===== src/rtl/datamem_arbiter_if.sv =====
// Bus bundle between the CPU execute stage, the external requester and datamem.
// The slave modport is the arbiter's view; the master modport is the surrounding system's.
interface datamem_arbiter_if #(
  parameter int AW = 16,
  parameter int DW = 16
);
  logic          cpu_rd_en;
  logic          cpu_wr_en;
  logic [AW-1:0] cpu_addr;
  logic [DW-1:0] cpu_wdata;
  logic [DW-1:0] cpu_rdata;
  logic          cpu_stall;
  logic          ext_req;
  logic          ext_we;
  logic [AW-1:0] ext_addr;
  logic [DW-1:0] ext_wdata;
  logic          ext_gnt;
  logic [DW-1:0] ext_rdata;
  logic          ext_rvalid;
  logic [AW-1:0] mem_addr;
  logic          mem_re;
  logic          mem_we;
  logic [DW-1:0] mem_wdata;
  logic [DW-1:0] mem_rdata;
  logic [1:0]    owner;

  modport slave (
    input  cpu_rd_en, cpu_wr_en, cpu_addr, cpu_wdata,
    input  ext_req, ext_we, ext_addr, ext_wdata,
    input  mem_rdata,
    output cpu_rdata, cpu_stall, ext_gnt, ext_rdata, ext_rvalid,
    output mem_addr, mem_re, mem_we, mem_wdata, owner
  );

  modport master (
    output cpu_rd_en, cpu_wr_en, cpu_addr, cpu_wdata,
    output ext_req, ext_we, ext_addr, ext_wdata,
    output mem_rdata,
    input  cpu_rdata, cpu_stall, ext_gnt, ext_rdata, ext_rvalid,
    input  mem_addr, mem_re, mem_we, mem_wdata, owner
  );
endinterface


===== src/rtl/datamem_arbiter.sv =====
// Data-memory arbiter: CPU priority, external requester forced in after MAX_WAIT lost cycles.
// Optional DATAMEM_ARB_STATS_EN adds saturating grant/stall counters.
module datamem_arbiter #(
  parameter int MAX_WAIT = 4,
  parameter int AW       = 16,
  parameter int DW       = 16
) (
  input  logic               clk,
  input  logic               reset,
  datamem_arbiter_if.slave   bus
`ifdef DATAMEM_ARB_STATS_EN
  ,
  output logic [15:0]        cpu_gnt_cnt,
  output logic [15:0]        ext_gnt_cnt,
  output logic [15:0]        stall_cnt
`endif
);

  typedef enum logic [1:0] {
    OWN_IDLE = 2'd0,
    OWN_CPU  = 2'd1,
    OWN_EXT  = 2'd2
  } owner_e;

  localparam logic [3:0] WAIT_MAX = 4'(MAX_WAIT);

  owner_e        dec_d;
  owner_e        owner_q;
  logic [3:0]    wait_cnt_q, wait_cnt_d;
  logic          ext_rvalid_q;
  logic [DW-1:0] ext_rdata_q;
  logic          cpu_acc;
  logic          force_ext;

  assign cpu_acc   = bus.cpu_rd_en | bus.cpu_wr_en;
  assign force_ext = (wait_cnt_q == WAIT_MAX) & bus.ext_req;

  always_comb begin
    dec_d = OWN_IDLE;
    if (force_ext)        dec_d = OWN_EXT;
    else if (cpu_acc)     dec_d = OWN_CPU;
    else if (bus.ext_req) dec_d = OWN_EXT;
  end

  always_comb begin
    bus.mem_addr  = '0;
    bus.mem_wdata = '0;
    bus.mem_re    = 1'b0;
    bus.mem_we    = 1'b0;
    unique case (dec_d)
      OWN_CPU: begin
        bus.mem_addr  = bus.cpu_addr;
        bus.mem_wdata = bus.cpu_wdata;
        bus.mem_re    = bus.cpu_rd_en;
        bus.mem_we    = bus.cpu_wr_en;
      end
      OWN_EXT: begin
        bus.mem_addr  = bus.ext_addr;
        bus.mem_wdata = bus.ext_wdata;
        bus.mem_re    = ~bus.ext_we;
        bus.mem_we    = bus.ext_we;
      end
      default: ;
    endcase
  end

  assign bus.ext_gnt    = (dec_d == OWN_EXT);
  assign bus.cpu_stall  = (dec_d == OWN_EXT) & cpu_acc;
  assign bus.cpu_rdata  = bus.mem_rdata;
  assign bus.ext_rdata  = ext_rdata_q;
  assign bus.ext_rvalid = ext_rvalid_q;
  assign bus.owner      = owner_q;

  // Counter only advances while the request is actively losing; a grant or a withdrawn request restarts it.
  always_comb begin
    wait_cnt_d = wait_cnt_q;
    if (!bus.ext_req || bus.ext_gnt) wait_cnt_d = '0;
    else if (wait_cnt_q != WAIT_MAX) wait_cnt_d = wait_cnt_q + 4'd1;
  end

  always_ff @(posedge clk) begin
    if (reset) begin
      owner_q      <= OWN_IDLE;
      wait_cnt_q   <= '0;
      ext_rvalid_q <= 1'b0;
      ext_rdata_q  <= '0;
    end else begin
      owner_q      <= dec_d;
      wait_cnt_q   <= wait_cnt_d;
      ext_rvalid_q <= bus.ext_gnt & ~bus.ext_we;
      if (bus.ext_gnt && !bus.ext_we) ext_rdata_q <= bus.mem_rdata;
    end
  end

`ifdef DATAMEM_ARB_STATS_EN
  logic [15:0] cpu_gnt_cnt_q, ext_gnt_cnt_q, stall_cnt_q;

  always_ff @(posedge clk) begin
    if (reset) begin
      cpu_gnt_cnt_q <= '0;
      ext_gnt_cnt_q <= '0;
      stall_cnt_q   <= '0;
    end else begin
      if ((dec_d == OWN_CPU) && (cpu_gnt_cnt_q != '1)) cpu_gnt_cnt_q <= cpu_gnt_cnt_q + 16'd1;
      if (bus.ext_gnt && (ext_gnt_cnt_q != '1))        ext_gnt_cnt_q <= ext_gnt_cnt_q + 16'd1;
      if (bus.cpu_stall && (stall_cnt_q != '1))        stall_cnt_q   <= stall_cnt_q + 16'd1;
    end
  end

  assign cpu_gnt_cnt = cpu_gnt_cnt_q;
  assign ext_gnt_cnt = ext_gnt_cnt_q;
  assign stall_cnt   = stall_cnt_q;
`endif

endmodule


===== src/flat_wrapper.sv =====
// flat-port wrapper written by rule: the top's interface ports become plain ports
module datamem_arbiter_flat 
#(
  parameter int MAX_WAIT = 4,
  parameter int AW       = 16,
  parameter int DW       = 16
)
  (clk, reset, bus_cpu_rd_en, bus_cpu_wr_en, bus_cpu_addr, bus_cpu_wdata, bus_ext_req, bus_ext_we, bus_ext_addr, bus_ext_wdata, bus_mem_rdata, bus_cpu_rdata, bus_cpu_stall, bus_ext_gnt, bus_ext_rdata, bus_ext_rvalid, bus_mem_addr, bus_mem_re, bus_mem_we, bus_mem_wdata, bus_owner);
  datamem_arbiter_if #(.AW(AW), .DW(DW)) bus_i ();
  input  logic clk;
  input  logic reset;
  input wire logic [$bits(bus_i.cpu_rd_en)-1:0] bus_cpu_rd_en;
  input wire logic [$bits(bus_i.cpu_wr_en)-1:0] bus_cpu_wr_en;
  input wire logic [$bits(bus_i.cpu_addr)-1:0] bus_cpu_addr;
  input wire logic [$bits(bus_i.cpu_wdata)-1:0] bus_cpu_wdata;
  input wire logic [$bits(bus_i.ext_req)-1:0] bus_ext_req;
  input wire logic [$bits(bus_i.ext_we)-1:0] bus_ext_we;
  input wire logic [$bits(bus_i.ext_addr)-1:0] bus_ext_addr;
  input wire logic [$bits(bus_i.ext_wdata)-1:0] bus_ext_wdata;
  input wire logic [$bits(bus_i.mem_rdata)-1:0] bus_mem_rdata;
  output wire logic [$bits(bus_i.cpu_rdata)-1:0] bus_cpu_rdata;
  output wire logic [$bits(bus_i.cpu_stall)-1:0] bus_cpu_stall;
  output wire logic [$bits(bus_i.ext_gnt)-1:0] bus_ext_gnt;
  output wire logic [$bits(bus_i.ext_rdata)-1:0] bus_ext_rdata;
  output wire logic [$bits(bus_i.ext_rvalid)-1:0] bus_ext_rvalid;
  output wire logic [$bits(bus_i.mem_addr)-1:0] bus_mem_addr;
  output wire logic [$bits(bus_i.mem_re)-1:0] bus_mem_re;
  output wire logic [$bits(bus_i.mem_we)-1:0] bus_mem_we;
  output wire logic [$bits(bus_i.mem_wdata)-1:0] bus_mem_wdata;
  output wire logic [$bits(bus_i.owner)-1:0] bus_owner;
  assign bus_i.cpu_rd_en = bus_cpu_rd_en;
  assign bus_i.cpu_wr_en = bus_cpu_wr_en;
  assign bus_i.cpu_addr = bus_cpu_addr;
  assign bus_i.cpu_wdata = bus_cpu_wdata;
  assign bus_i.ext_req = bus_ext_req;
  assign bus_i.ext_we = bus_ext_we;
  assign bus_i.ext_addr = bus_ext_addr;
  assign bus_i.ext_wdata = bus_ext_wdata;
  assign bus_i.mem_rdata = bus_mem_rdata;
  assign bus_cpu_rdata = bus_i.cpu_rdata;
  assign bus_cpu_stall = bus_i.cpu_stall;
  assign bus_ext_gnt = bus_i.ext_gnt;
  assign bus_ext_rdata = bus_i.ext_rdata;
  assign bus_ext_rvalid = bus_i.ext_rvalid;
  assign bus_mem_addr = bus_i.mem_addr;
  assign bus_mem_re = bus_i.mem_re;
  assign bus_mem_we = bus_i.mem_we;
  assign bus_mem_wdata = bus_i.mem_wdata;
  assign bus_owner = bus_i.owner;
  datamem_arbiter #(.MAX_WAIT(MAX_WAIT), .AW(AW), .DW(DW)) u_core (.clk(clk), .reset(reset), .bus(bus_i));
endmodule

===== config.mk =====
export PLATFORM = ihp-sg13g2
export DESIGN_NAME = datamem_arbiter_flat
export DESIGN_NICKNAME = d
export VERILOG_FILES = /design/src/rtl/datamem_arbiter_if.sv /design/src/rtl/datamem_arbiter.sv /design/src/flat_wrapper.sv
export SDC_FILE = /design/constraint.sdc
export NUM_CORES = 1
export LEC_CHECK = 0
export ABC_AREA = 1
export ABC_CLOCK_PERIOD_IN_PS = 2500
export BUFFER_PORTS_ARGS = -buffer_cell sg13g2_buf_1
export CAP_MARGIN = 15
export CELL_PAD_IN_SITES_DETAIL_PLACEMENT = 1
export CELL_PAD_IN_SITES_GLOBAL_PLACEMENT = 2
export CORE_MARGIN = 25
export CORE_UTILIZATION = 22
export CTS_CLUSTER_DIAMETER = 60
export DETAILED_ROUTE_END_ITERATION = 8
export HOLD_SLACK_MARGIN = 0.1
export PLACE_DENSITY = 0.9
export SYNTH_ARGS = -nofsm -noshare
export SYNTH_HDL_FRONTEND = slang
export SYNTH_SLANG_ARGS = --single-unit
export TNS_END_PERCENT = 30

===== constraint.sdc =====
create_clock -name clk -period 2.5 [get_ports clk]
set_clock_uncertainty 0.1 [all_clocks]
set_input_delay 0.125 -clock clk [delete_from_list [all_inputs] [get_ports clk]]
set_output_delay 0.125 -clock clk [all_outputs]
set_load 0.005 [all_outputs]

# After elaboration in Yosys (flattened, before gate mapping)
# Index checks and enable logic that the tools add are counted.
[totals]
ram_bits = 0
output_inout_bits = 71
input_bits = 86
mem_count = 0
latchBits = 0
romBits = 0
regBits = 23
elab_cells = 26
[op_classes]
magnitude_cmp = 0
addsub = 1
n_mux = 7
n_eq_ne = 4
n_div = 0
multipliers = 0
shift = 0
reduce_logical = 5
n_bitwise = 5
[op_table]
columns = ["operator", "count"]
rows = [
  ["16-bit one-hot mux with 2 select lines", 2],
  ["2-bit two-way mux", 3],
  ["4-bit by 1-bit adder with 4-bit output (second input constant)", 1],
  ["4-bit by 3-bit equality test with 1-bit output (second input constant)", 1],
  ["4-bit by 3-bit inequality test with 1-bit output (second input constant)", 1],
  ["1-bit one-hot mux with 2 select lines", 2],
  ["1-bit bitwise AND", 3],
  ["2-bit by 1-bit equality test with 1-bit output (second input constant)", 1],
  ["2-bit equality test (second input constant)", 1],
  ["1-bit logical NOT", 2],
  ["2-bit OR reduction", 1],
  ["1-bit logical AND", 1],
  ["1-bit logical OR", 1],
  ["1-bit inverter", 1],
  ["1-bit OR", 1],
]

# Longest topological paths before layout
# Gate-level depths: netlist of the first run.
[logic_depth]
depth_word = 6
mapped_depth = 9

# Least setup slack after synthesis of the first run
# Ideal clock, no wire load.
[synth_path]
path_type = "register -> output"
from = "register u_core.wait_cnt_q[0]"
to = "output port bus_mem_addr[10]"
path_slack_ps = 1544
arrival_ps = 731
path_stages_with_launch = 9
t_required_ps = 2275
path_cell_list = "dfrbpq_1 > nor2_2 > nand2_2 > nand2_2 > nand2_1 > inv_2 > buf_8 > nand2_1 > o21ai_1"
[synth_via]
elab_chain_cells = 5
elab_cells_between_ends = 6
cone_classes = "eq/ne (3); mux (2); bitwise (1)"
[synth_lines]
columns = ["item", "line", "rtl"]
rows = [
  ["start: declaration", "datamem_arbiter.sv:29", "logic [3:0] wait_cnt_q, wait_cnt_d;"],
  ["start signal: assignment", "datamem_arbiter.sv:89", "wait_cnt_q <= wait_cnt_d;"],
  ["4-bit by 3-bit equality test with 1-bit output", "datamem_arbiter.sv:36", "assign force_ext = (wait_cnt_q == WAIT_MAX) & bus.ext_req;"],
  ["1-bit bitwise AND", "datamem_arbiter.sv:36", ""],
  ["2-bit two-way mux", "datamem_arbiter.sv:40", "if (force_ext) dec_d = OWN_EXT;"],
  ["2-bit equality test", "--", ""],
  ["named net bus_ext_gnt", "flat_wrapper.sv:23", "output wire logic [$bits(bus_i.ext_gnt)-1:0] bus_ext_gnt;"],
  ["16-bit one-hot mux with 2 select lines", "datamem_arbiter.sv:50", "unique case (dec_d)"],
  ["end: declaration", "flat_wrapper.sv:26", "output wire logic [$bits(bus_i.mem_addr)-1:0] bus_mem_addr;"],
]
# The timed path passes the listed nets, and every way through them passes these cells.

# Worst setup path in the final report of the first run
[layout_path]
from = "register u_core.wait_cnt_q[2]"
to = "output port bus_mem_wdata[3]"
[layout_via]
elab_chain_cells = 5
elab_cells_between_ends = 6
cone_classes = "eq/ne (3); mux (2); bitwise (1)"
[layout_lines]
columns = ["item", "line", "rtl"]
rows = [
  ["4-bit by 3-bit equality test with 1-bit output *", "datamem_arbiter.sv:36", ""],
  ["1-bit bitwise AND *", "datamem_arbiter.sv:36", ""],
  ["2-bit two-way mux *", "datamem_arbiter.sv:40", ""],
  ["2-bit equality test / 2-bit by 1-bit equality test with 1-bit output (equally long branches)", "datamem_arbiter.sv:50", ""],
  ["16-bit one-hot mux with 2 select lines *", "datamem_arbiter.sv:50", ""],
  ["end: declaration", "flat_wrapper.sv:29", "output wire logic [$bits(bus_i.mem_wdata)-1:0] bus_mem_wdata;"],
]
# Mark *: on every way between the ends. The rest lies on a longest branch, timed or not.

==> impl_results.md, run 1 <==
- Int Pwr: ~0.66 mW
- Area fraction of the dominant cell type after synthesis: 38.0%
- Quantity of I/O buffers inserted on ports: between 150 and 200
- Initial antenna violation count: 0
- Routed Metal4 length: 197 um
- Via count of the first global-routing pass: 2165
- Wire length on Metal3: 5.21 mm
- Post-DR wirelength/cell: 26.1 um
- Latest clock arrival within the worst-skew pair: 0.19 ns
- Post-synthesis register bit count: 23
- CTS Root Buffer Type: sg13g2_buf_4
- Arrival time worst endpoint: approximately 1.4 ns
- Slew at the pin with the worst max-slew slack: 0.270 ns
- Effective utilization at floorplan: a little under a quarter
- Largest cells by area after synthesis: sg13g2_dfrbpq_1 (38%), sg13g2_nand2_1 (12%), sg13g2_o21ai_1 (10%)
- Total overflow reported by the global router: 0
- Maximum number of pins on one net before global-route repair: 9
- I/O Pins: 157
- Maximum frequency from static timing analysis: approximately 620 MHz
- CTS tree: built
- Total number of placement rows: 30
- Via count of the routed design: 1973
- Required time reported for the critical path endpoint: 2.28 ns
- Number of design-rule violations left by the first detailed-router iteration: 63
- Global-route wire length before repair: approximately 16 mm
- Total Wirelength: 11.3 mm
- Number of standard cells in the final layout excluding fillers: 433
- Final hold violations: 0
- Area inside the core boundary: 0.0131 mm^2
- N_taps: 0
- Die Span X: 166 um
- Max transition margin: 89.2%
- Multi-input gate area in the final layout: 0.00133 mm^2
- Flop pwr share: 62.6%
- Maximum fanout count along the critical path: 8
- Cell chain of the critical path: inv_2 -> nor2_2 -> nand2_2 -> nand2_2 -> nand2_1 -> inv_2 -> buf_1 -> buf_1 -> nand2_1 -> o21ai_1 -> buf_1
- Yosys cell types: 19
- Mean instance size in the synthesized netlist: between 10 and 15 um^2
- Metal2 wire length: 5.88 mm
- Type of the worst setup path: reg -> out
- Pins over their fanout limit: 0
- Area growth from synthesis to final layout: 49.4%
- Share of the synthesized area in compound gates (AO/OA/AOI/OAI): 10.4%
- Final hold slack: 0.131 ns
- Clock Power Share: 18.9%
- Comb power frac: 18.5%
- Result of the run: complete, no violations
- Main combinational cell family by area after synthesis: simple AND/OR/NAND/NOR gates
- Leakage component of the power: 515 nW
- Net switching fraction of the power: 19.5%
- Slowest library cell on the worst path: sg13g2_dfrbpq_1
- Kind of end point of the critical path: output pin
- Die Outline Area: 0.0276 mm^2
- Post-synthesis cell count: between 200 and 250
- Layout fillers: 1062
- All-Layer GR Usage: 5.41%
- Final net count: 520
- Number of CTS-inserted buffers: 5
- H-tree depth: 2
- Max-cap check violation count: 0
- Slew Limit Fails: 0
- Worst min-delay path category: in -> reg
- Cell area power density: around 190 mW/mm^2
- CP startpoint kind: flop
- GPL Wtd Cong: 0.597
- Sequential element share of the synthesized area: 38.0%
- Worst VDD drop: about 0.0025 V
- Cell Area, Synth: 0.00297 mm^2
- Final period utilization: 65.0%
- Setup repair after global routing missed its margin: false
- Number of endpoints failing setup at the final stage: 0
- Delay of the slowest cell on the worst path: 0.21 ns
- Setup TNS: 0 ns
- Clock Pin Slew Worst Setup and Hold Paths: about 0.050 ns
- Detail Route Antenna Nets: 0
- Number of detailed-routing iterations run before antenna repair: 4
- Net switching power figure: ~0.16 mW
- Sequential standard cell area: between 0.001 and 0.0015 mm^2
- Worst-case clock buffer depth: 2
- Fraction of final layout cells with drive strength greater than 1: 7.62%
- Multiplexer fraction of the synthesized cell area: 0%
- Most used cell along the critical path: sg13g2_buf_1
- Die Ht: ~170 um
- XOR/XNOR Fraction of Synth Area: 0.489%
- Clk sinks: 23
- Min Clock Period, post-route: 1.63 ns
- Yosys warns: 1
- DRC viols: 0
- DR vias/cell: 4.56
- Diode count: 0
- Number of placed cells counting well taps: 410
- Largest area contributor in the synthesized netlist: sg13g2_dfrbpq_1
- Post-CTS Setup Inserts: 0
- Half-perimeter wire length after detailed placement: between 9 and 10 mm
- Simple-Gate Fraction of Synth Area: 33.9%
path summary, 6_finish.rpt:
path                              from                       to  slack, ns  cells after the start
hold / removal             bus_ext_req      u_core.bus.owner[1]       0.13                      4
setup / recovery  u_core.wait_cnt_q[2]         bus_mem_wdata[3]       0.87                     11
setup reg to reg  u_core.wait_cnt_q[2]  u_core.bus.ext_rdata[2]       1.08                      9
hold reg to reg   u_core.wait_cnt_q[0]     u_core.wait_cnt_q[0]       0.19                      1
state kept, by name, summed over array words and instances (netlist names):
register	count
u_core.bus.ext_rvalid	1
u_core.wait_cnt_q	4
u_core.bus.ext_rdata	16
u_core.bus.owner	2
what timing repair did:
action,CTS,global route
hold buffers,17,0
gates resized for setup,0,0
endpoints found under the setup margin,0,0
endpoints found under the hold margin,18,0
power by group through the flow:
stage	Clock, mW	Sequential [mW]	Combinational, mW
after detailed placement	0	0.521	0.137
after global routing	0.178	0.515	0.172
after floorplan	0	0.521	0.0636
final	0.155	0.514	0.152
after CTS	0.163	0.514	0.153
after global placement	0	0.521	0.134
cell usage in the layout (no fill, tap or decap), drive strengths merged:
| cell | netlist | layout |
|---|---|---|
| nand3 | 3 | 3 |
| tiehi | 1 | 23 |
| o21ai | 34 | 34 |
| nand2 | 55 | 55 |
| inv | 40 | 41 |
| xnor2 | 1 | 1 |
| dlygate4sd3 | 0 | 17 |
| nor2 | 39 | 39 |
| dfrbpq | 23 | 23 |
| nor3 | 2 | 2 |
| nand2b | 1 | 1 |
| buf | 26 | 175 |
| nor2b | 19 | 19 |
Yosys cell counts:
master	count
sg13g2_nor2b_2	10
sg13g2_nand2_2	4
sg13g2_xnor2_1	1
sg13g2_nand2_1	51
sg13g2_nor2b_1	9
sg13g2_nor3_1	2
sg13g2_nand3_1	3
sg13g2_nor2_1	28
sg13g2_dfrbpq_1	23
sg13g2_buf_1	17
sg13g2_inv_1	38
sg13g2_nor2_2	11
sg13g2_buf_4	1
sg13g2_buf_8	5
sg13g2_inv_2	2
sg13g2_o21ai_1	34
sg13g2_tiehi	1
sg13g2_buf_2	3
sg13g2_nand2b_2	1
routing by layer:
layer   GRT usage (%)  part of all wire [%]  up-vias
Metal5              0                     0        -
Metal4          0.144                   1.7        0
Metal3           8.92                    46       24
Metal2           13.0                    52      867
Metal1              -                     -     1082
logic make-up (layout without fill, tap and decap cells):
logic type,after synthesis,count (layout)
compound gates,34,34
xor+xnor,1,1
buf+inv,66,233
flops,23,23
other cells,1,23
simple gates,119,119
metrics by stage:
step                      utilization, %  cell area, um^2  total power, mW  setup slack [ns]
after floorplan                        -             3130            0.584              1.54
after CTS                           33.8             4430            0.831             0.846
final                               33.8             4430            0.821             0.875
after detailed placement            31.1             4080            0.658              1.07
after global routing                33.8             4430            0.864             0.732
after global placement              31.1             4080            0.654              1.12
final cells by class:
| type | instances | area share [%] |
|---|---|---|
| flip-flops and latches | 23 | 25.4 |
| clock inverters | 1 | 0.123 |
| tie cells | 23 | 3.77 |
| multi-input cells | 154 | 30.0 |
| inverters | 40 | 4.99 |
| repair buffers | 187 | 34.1 |
| clock buffers | 5 | 1.64 |
worst max-delay path, delay by kind of cell (launching register included):
kind,cells,cell delay [ns]
buffers and inverters,5,0.58
AOI/OAI and AO/OA,1,0.06
and+or+nand+nor,5,0.38
DFF,1,0.21
No activity file was read; power rests on OpenSTA's default activity.
==> run 2: changes to the inputs <==
--- a/config.mk
+++ b/config.mk
@@ -6,17 +6,17 @@
 export NUM_CORES = 1
 export LEC_CHECK = 0
 export ABC_AREA = 1
-export ABC_CLOCK_PERIOD_IN_PS = 2500
+export ABC_CLOCK_PERIOD_IN_PS = 1400
 export BUFFER_PORTS_ARGS = -buffer_cell sg13g2_buf_1
 export CAP_MARGIN = 15
 export CELL_PAD_IN_SITES_DETAIL_PLACEMENT = 1
 export CELL_PAD_IN_SITES_GLOBAL_PLACEMENT = 2
 export CORE_MARGIN = 25
-export CORE_UTILIZATION = 22
+export CORE_UTILIZATION = 19
 export CTS_CLUSTER_DIAMETER = 60
 export DETAILED_ROUTE_END_ITERATION = 8
 export HOLD_SLACK_MARGIN = 0.1
-export PLACE_DENSITY = 0.9
+export PLACE_DENSITY = 0.83
 export SYNTH_ARGS = -nofsm -noshare
 export SYNTH_HDL_FRONTEND = slang
 export SYNTH_SLANG_ARGS = --single-unit
==> constraint.sdc (replaced) <==
create_clock -name clk -period 1.4 [get_ports clk]
set_clock_uncertainty 0.1 [all_clocks]
set_input_delay 0.07 -clock clk [delete_from_list [all_inputs] [get_ports clk]]
set_output_delay 0.07 -clock clk [all_outputs]
set_load 0.005 [all_outputs]
==> impl_results.md, run 2 (synthesized netlist as in run 1, its figures left out) <==
- Die Span X: 175 um (was 166 um)
- Min Clock Period, post-route: around 1.3 ns
- Maximum fanout count along the critical path: 8 (unchanged)
- N_taps: 0 (unchanged)
- H-tree depth: 2 (unchanged)
- Metal2 Use GR: 12.4% (was 13.0%)
- Effective utilization at floorplan: 19.7% (was 22.6%)
- Maximum number of pins on one net before global-route repair: 9 (unchanged)
- Detail Route Antenna Nets: 0 (unchanged)
- Number of design-rule violations left by the first detailed-router iteration: 54 (was 63)
- Leakage component of the power: 631 nW (was 515 nW)
- Initial antenna violation count: 0 (unchanged)
- CP startpoint kind: primary input (was flop)
- Flip-flop count of the largest register after layout: 16 (unchanged)
- I/O Pins: 157 (unchanged)
- Crit path buffers/inverters: 3 (was 5)
- Crit path max-delay family: buffers and inverters (unchanged)
- Cell chain of the critical path: buf_1 -> dlygate4sd3_1 -> nor2b_1 -> nand2_2 -> nor2b_2 -> buf_2 -> nor2b_2 -> nor2_2 (was inv_2 -> nor2_2 -> nand2_2 -> nand2_2 -> nand2_1 -> inv_2 -> buf_1 -> buf_1 -> nand2_1 -> o21ai_1 -> buf_1)
- Cell area power density: 327 mW/mm^2 (was 185 mW/mm^2)
- Fraction of final layout cells with drive strength greater than 1: 9.55% (was 7.62%)
- Area inside the core boundary: 0.0150 mm^2 (was 0.0131 mm^2)
- Busiest layer in global routing: Metal2 (unchanged)
- Worst flop-to-flop path endpoint: u_core.bus.ext_rdata[5] (was u_core.bus.ext_rdata[2])
- Most used cell along the critical path: sg13g2_nor2b_2 (was sg13g2_buf_1)
- Number of detailed-routing iterations run before antenna repair: 4 (unchanged)
- Total number of placement rows: 32 (was 30)
- Slew Limit Fails: 0 (unchanged)
- CTS tree: built (unchanged)
- Setup TNS: 0 ns (unchanged)
- Max-cap check violation count: 0 (unchanged)
- Via count of the first global-routing pass: 2133 (was 2165)
- Max transition margin: 92.4% (was 89.2%)
- Via count of the routed design: 1984 (was 1973)
- Latest clock arrival within the worst-skew pair: 0.19 ns (about the same)
- Worst min-delay path category: in -> reg (unchanged)
- Quantity of I/O buffers inserted on ports: 156 (unchanged)
- Metal4 global-route usage: 0% (was 0.144%)
- Worst Hold Depth: 5 (was 4)
- Total overflow reported by the global router: 0 (unchanged)
- GPL Wtd Cong: 0.613 (was 0.597)
- Type of the worst setup path: in -> reg (was reg -> out)
- Diode count: 0 (unchanged)
- Worst Hold Endpoint: u_core.bus.ext_rdata[1] (was u_core.bus.owner[1])
- Number of CTS-inserted buffers: 5 (unchanged)
- Number of endpoints failing setup at the final stage: 0 (unchanged)
- DR vias/cell: 4.51 (was 4.56)
- Clock Pin Slew Worst Setup and Hold Paths: 0.05 ns (about the same)
- Pins over their fanout limit: 0 (unchanged)
- Leading cell types in the layout, fill and taps excluded: sg13g2_buf_1 (168), sg13g2_nand2_1 (50), sg13g2_inv_1 (39), sg13g2_o21ai_1 (34), sg13g2_nor2_1 (28) (was sg13g2_buf_1 (170), sg13g2_nand2_1 (51), sg13g2_inv_1 (39), sg13g2_o21ai_1 (34), sg13g2_nor2_1 (28))
- All-Layer GR Usage: 5.01% (was 5.41%)
- Required time reported for the critical path endpoint: 1.37 ns (was 2.28 ns)
- Total Wirelength: 11.7 mm (was 11.3 mm)
- Setup repair after global routing missed its margin: false (unchanged)
- Slowest library cell on the worst path: sg13g2_dlygate4sd3_1 (was sg13g2_dfrbpq_1)
- Number of standard cells in the final layout excluding fillers: 440 (was 433)
- Kind of end point of the critical path: flop (was output pin)
- Slew at the pin with the worst max-slew slack: 0.190 ns (was 0.270 ns)
- Global-route wire length before repair: 16.7 mm (was 16.4 mm)
- Clk sinks: 23 (unchanged)
- Final hold violations: 0 (unchanged)
- Post-DR wirelength/cell: 26.7 um (was 26.1 um)
- Worst VDD drop: 0.00223 V (was 0.00250 V)
- Final net count: 527 (was 520)
- Final period utilization: 93.2%
- Area growth from synthesis to final layout: 53.0% (was 49.4%)
- Area of all placed cells without fillers: 0.00454 mm^2 (was 0.00443 mm^2)
- Die Outline Area: 0.0306 mm^2 (was 0.0276 mm^2)
- Maximum frequency from static timing analysis: 767 MHz
- HP Start: bus_ext_we (was bus_ext_req)
- Delay of the slowest cell on the worst path: 0.40 ns (was 0.21 ns)
- FF-to-FF path depth: 8 (was 9)
- DRC viols: 0 (unchanged)
- Area of placed instances: 0.00411 mm^2 (was 0.00408 mm^2)
- Metal3 usage: 8.10% (was 8.92%)
- Number of placed cells counting well taps: 414 (was 410)
- Most common library cell in the layout ignoring fill and taps: sg13g2_buf_1 (unchanged)
- Arrival time worst endpoint: 1.28 ns (was 1.40 ns)
- CTS Root Buffer Type: sg13g2_buf_4 (unchanged)
- Worst-case clock buffer depth: 2 (unchanged)
- Result of the run: complete, no violations (unchanged)
- Reg-to-reg startpoint: u_core.wait_cnt_q[0] (was u_core.wait_cnt_q[2])
- Die Ht: 175 um (was 166 um)
- Register-to-register setup slack: 0.20 ns (was 1.08 ns)
- Half-perimeter wire length after detailed placement: 10.2 mm (was 9.89 mm)
-- run 2: cell type report --
type / instances / area [um^2]
inverters: 40 / 225
clock buffers: 5 / 72.6
clock inverters: 1 / 5.44
repair buffers: 194 / 1610
flip-flops and latches: 23 / 1130
tie cells: 23 / 167
fillers: 1190 / 10500
multi-input cells: 154 / 1330
-- run 2: where the power goes --
| group | internal, mW | switching (mW) |
|---|---|---|
| sequential | 0.912 | 0.00631 |
| combinational | 0.141 | 0.141 |
| clock | 0.134 | 0.150 |
| total | 1.19 | 0.297 |
-- run 2: worst max-delay path by stage --
stage | startpoint | to | slack, ns | depth (start not counted)
after floorplan | u_core.wait_cnt_q[0] | u_core.bus.ext_rdata[0] | 0.45 | 8
after global placement | u_core.wait_cnt_q[2] | u_core.bus.ext_rdata[7] | 0.22 | 8
after detailed placement | u_core.wait_cnt_q[0] | bus_mem_wdata[13] | 0.19 | 9
after CTS | u_core.wait_cnt_q[0] | bus_mem_addr[4] | 0.009 | 6
after global routing | u_core.wait_cnt_q[0] | bus_mem_wdata[5] | 0.008 | 9
final | bus_ext_req | u_core.bus.ext_rdata[5] | 0.1 | 8
-- run 2: worst register-to-register path, stage by stage (launching register included) --
cell	delay (ns)
sg13g2_dfrbpq_1	0.20
sg13g2_nor2_2	0.10
sg13g2_nand2_2	0.08
sg13g2_nand2_2	0.06
sg13g2_nand2_2	0.07
sg13g2_nor2b_2	0.17
sg13g2_buf_2	0.21
sg13g2_nor2b_2	0.06
sg13g2_nor2_2	0.04
-- run 2: per-stage QoR --
step           hold WS (ns)  setup WS [ns]  utilization, %  total power, mW
2_1_floorplan        0.0259          0.445               -             1.04
3_3_place_gp          0.126          0.221            27.3             1.17
3_5_place_dp          0.123          0.191            27.3             1.18
4_1_cts               0.135        0.00914            29.8             1.50
5_1_grt               0.158        0.00761            30.2             1.56
6_report              0.134         0.0957            30.2             1.48
-- run 2: timing repair --
item                                   in CTS  in global routing
cloned                                      0                  0
pin swaps                                   0                  1
hold buffers                               18                  0
setup endpoints to repair                  21                 31
gates resized for setup                     3                 10
setup buffers                               0                  2
endpoints found under the hold margin      22                  0
-- run 2: layer usage --
metal   routed length, um  vias to the layer above
Metal5                  0                        -
Metal4                 82                        0
Metal3               5300                       20
Metal2               6350                      863
Metal1                  -                     1101
==> run 3: changes to the inputs <==
--- a/config.mk
+++ b/config.mk
@@ -6,7 +6,7 @@
 export NUM_CORES = 1
 export LEC_CHECK = 0
 export ABC_AREA = 1
-export ABC_CLOCK_PERIOD_IN_PS = 1400
+export ABC_CLOCK_PERIOD_IN_PS = 1100
 export BUFFER_PORTS_ARGS = -buffer_cell sg13g2_buf_1
 export CAP_MARGIN = 15
 export CELL_PAD_IN_SITES_DETAIL_PLACEMENT = 1
==> constraint.sdc (replaced) <==
create_clock -name clk -period 1.1 [get_ports clk]
set_clock_uncertainty 0.1 [all_clocks]
set_input_delay 0.055 -clock clk [delete_from_list [all_inputs] [get_ports clk]]
set_output_delay 0.055 -clock clk [all_outputs]
set_load 0.005 [all_outputs]
==> impl_results.md, run 3 (synthesized netlist as in run 1, its figures left out) <==
- All-Layer GR Usage: 5.20% (was 5.01%)
- Half-perimeter wire length after detailed placement: 10.1 mm (was 10.2 mm)
- N_taps: 0 (unchanged)
- Arrival time worst endpoint: 1.11 ns (was 1.28 ns)
- Result of the run: finished with violations (was complete, no violations)
- Delay of the slowest cell on the worst path: 0.20 ns (was 0.40 ns)
- Slew at the pin with the worst max-slew slack: 0.168 ns (was 0.190 ns)
- Failing checks: setup timing
- Uppermost layer routed: Metal4 (unchanged)
- Kind of end point of the critical path: output pin (was flop)
- DRC viols: 0 (unchanged)
- Maximum number of pins on one net before global-route repair: 9 (unchanged)
- Area of all placed cells without fillers: 0.00532 mm^2 (was 0.00454 mm^2)
- Fraction of final layout cells with drive strength greater than 1: 29.4% (was 9.55%)
- CP startpoint kind: flop (was primary input)
- Power after layout: 1.98 mW (was 1.48 mW)
- Max transition margin: 93.3% (was 92.4%)
- Register-to-register setup slack: -0.15 ns (was 0.20 ns)
- Die Outline Area: 0.0306 mm^2 (unchanged)
- Flip-flop count of the largest register after layout: 16 (unchanged)
- Slowest library cell on the worst path: sg13g2_dfrbpq_2 (was sg13g2_dlygate4sd3_1)
- Global-route wire length before repair: 17.6 mm (was 16.7 mm)
- Final hold slack: 0.149 ns (was 0.134 ns)
- Number of detailed-routing iterations run before antenna repair: 4 (unchanged)
- H-tree depth: 2 (unchanged)
- Total Wirelength: 12.5 mm (was 11.7 mm)
- Final net count: 550 (was 527)
- Initial antenna violation count: 0 (unchanged)
- CTS Root Buffer Type: sg13g2_buf_4 (unchanged)
- Diode count: 0 (unchanged)
- Type of the worst setup path: reg -> out (was in -> reg)
- Detail Route Antenna Nets: 0 (unchanged)
- Min Clock Period, post-route: 1.27 ns
- I/O Pins: 157 (unchanged)
- Total overflow reported by the global router: 0 (unchanged)
- Metal2 wire length: 6.99 mm (was 6.35 mm)
- Worst VDD drop: 0.00302 V (was 0.00223 V)
- Wire length on Metal3: 5.44 mm (was 5.30 mm)
- Number of CTS-inserted buffers: 5 (unchanged)
- Via count of the first global-routing pass: 2294 (was 2133)
- Die Ht: 175 um (unchanged)
- Clk sinks: 23 (unchanged)
- Pins over their fanout limit: 0 (unchanged)
- Leading cell types in the layout, fill and taps excluded: sg13g2_buf_1 (144), sg13g2_inv_1 (39), sg13g2_buf_2 (37), sg13g2_o21ai_1 (34), sg13g2_nand2_2 (30) (was sg13g2_buf_1 (168), sg13g2_nand2_1 (50), sg13g2_inv_1 (39), sg13g2_o21ai_1 (34), sg13g2_nor2_1 (28))
- Area of placed instances: 0.00423 mm^2 (was 0.00411 mm^2)
- Die Span X: 175 um (unchanged)
- Post-DR wirelength/cell: 26.9 um (was 26.7 um)
- Quantity of I/O buffers inserted on ports: 156 (unchanged)
- Max-cap check violation count: 0 (unchanged)
- Area inside the core boundary: 0.0150 mm^2 (unchanged)
- Worst min-delay path category: in -> reg (unchanged)
- GPL Wtd Cong: 0.610 (was 0.613)
- Worst-case clock buffer depth: 2 (unchanged)
- Most common library cell in the layout ignoring fill and taps: sg13g2_buf_1 (unchanged)
- Cell area power density: 373 mW/mm^2 (was 327 mW/mm^2)
- Leakage component of the power: 596 nW (was 631 nW)
- Final setup margin: -0.165 ns (was 0.0957 ns)
- Clock Pin Slew Worst Setup and Hold Paths: 0.05 ns (about the same)
- Maximum frequency from static timing analysis: 790 MHz
- Number of design-rule violations left by the first detailed-router iteration: 55 (was 54)
- Via count of the routed design: 2068 (was 1984)
- Number of endpoints failing setup at the final stage: 52 (was 0)
- Routed Metal4 length: 25 um (was 82 um)
- Cell chain of the critical path: nor2_2 -> nand2_2 -> nand2_2 -> buf_2 -> buf_8 -> nand3_1 -> buf_4 -> o21ai_1 -> buf_2 (was buf_1 -> dlygate4sd3_1 -> nor2b_1 -> nand2_2 -> nor2b_2 -> buf_2 -> nor2b_2 -> nor2_2)
- Setup repair after global routing missed its margin: true (was false)
- CTS tree: built (unchanged)
- Effective utilization at floorplan: 19.7% (unchanged)
- Final hold violations: 0 (unchanged)
- Area growth from synthesis to final layout: 79.2% (was 53.0%)
- DR vias/cell: 4.47 (was 4.51)
- Latest clock arrival within the worst-skew pair: 0.19 ns (about the same)
- Final period utilization: 115%
- Total number of placement rows: 32 (unchanged)
- Required time reported for the critical path endpoint: 0.94 ns (was 1.37 ns)
- Slew Limit Fails: 0 (unchanged)
- Maximum fanout count along the critical path: 3 (was 8)
## run 3: cell types whose count changed in the layout (fill, tap and decap cells not counted), sizes merged
cell	delta
buf	+24
dlygate4sd3	-1
## run 3: path summary, 6_finish.rpt
check	start	endpoint	depth (start not counted)
min reg2reg	u_core.wait_cnt_q[3]	u_core.wait_cnt_q[3]	2
max	u_core.wait_cnt_q[1]	bus_mem_re	9
min	reset	u_core.bus.ext_rdata[10]	5
max reg2reg	u_core.wait_cnt_q[1]	u_core.bus.ext_rdata[6]	11
## run 3: metal layers
metal | global-route usage [%] | up-vias
Metal3 | 8.52 | 6
Metal1 | - | 1149
Metal4 | 0 | 0
Metal2 | 12.7 | 913
Metal5 | 0 | -
## run 3: power breakdown
group / switching (mW) / internal [mW] / total, mW
sequential: 0.00793 / 1.16 / 1.17
combinational: 0.206 / 0.248 / 0.454
clock: 0.188 / 0.171 / 0.359
## run 3: final cells by class
type / instances / area [um^2]
fillers: 1177 / 9720
repair buffers: 217 / 2220
multi-input cells: 154 / 1490
flip-flops and latches: 23 / 1130
inverters: 40 / 232
tie cells: 23 / 167
clock buffers: 5 / 72.6
clock inverters: 1 / 5.44
## run 3: repair_timing
action	4_1_cts	5_1_grt
gates resized for setup	63	43
pin swaps	3	4
hold endpoints to repair	22	0
hold buffers	17	0
setup endpoints to repair	43	54
setup buffers	18	8
## run 3: through the flow
step                setup TNS, ns  worst slack (ns)  instances  utilization (%)
floorplan                       0             0.145        266                -
global placement                0            0.0207        418             28.1
detailed placement         -0.263           -0.0411        418             28.1
CTS                         -4.60            -0.118        457             33.2
global route                -9.57            -0.228        463             35.4
finish                      -6.65            -0.165        463             35.4
## run 3: critical path: cells and delay by family (launching register included)
kind	cells	cell delay, ns
DFF	1	0.20
and+or+nand+nor	4	0.32
AOI/OAI and AO/OA	1	0.04
buffers and inverters	4	0.36
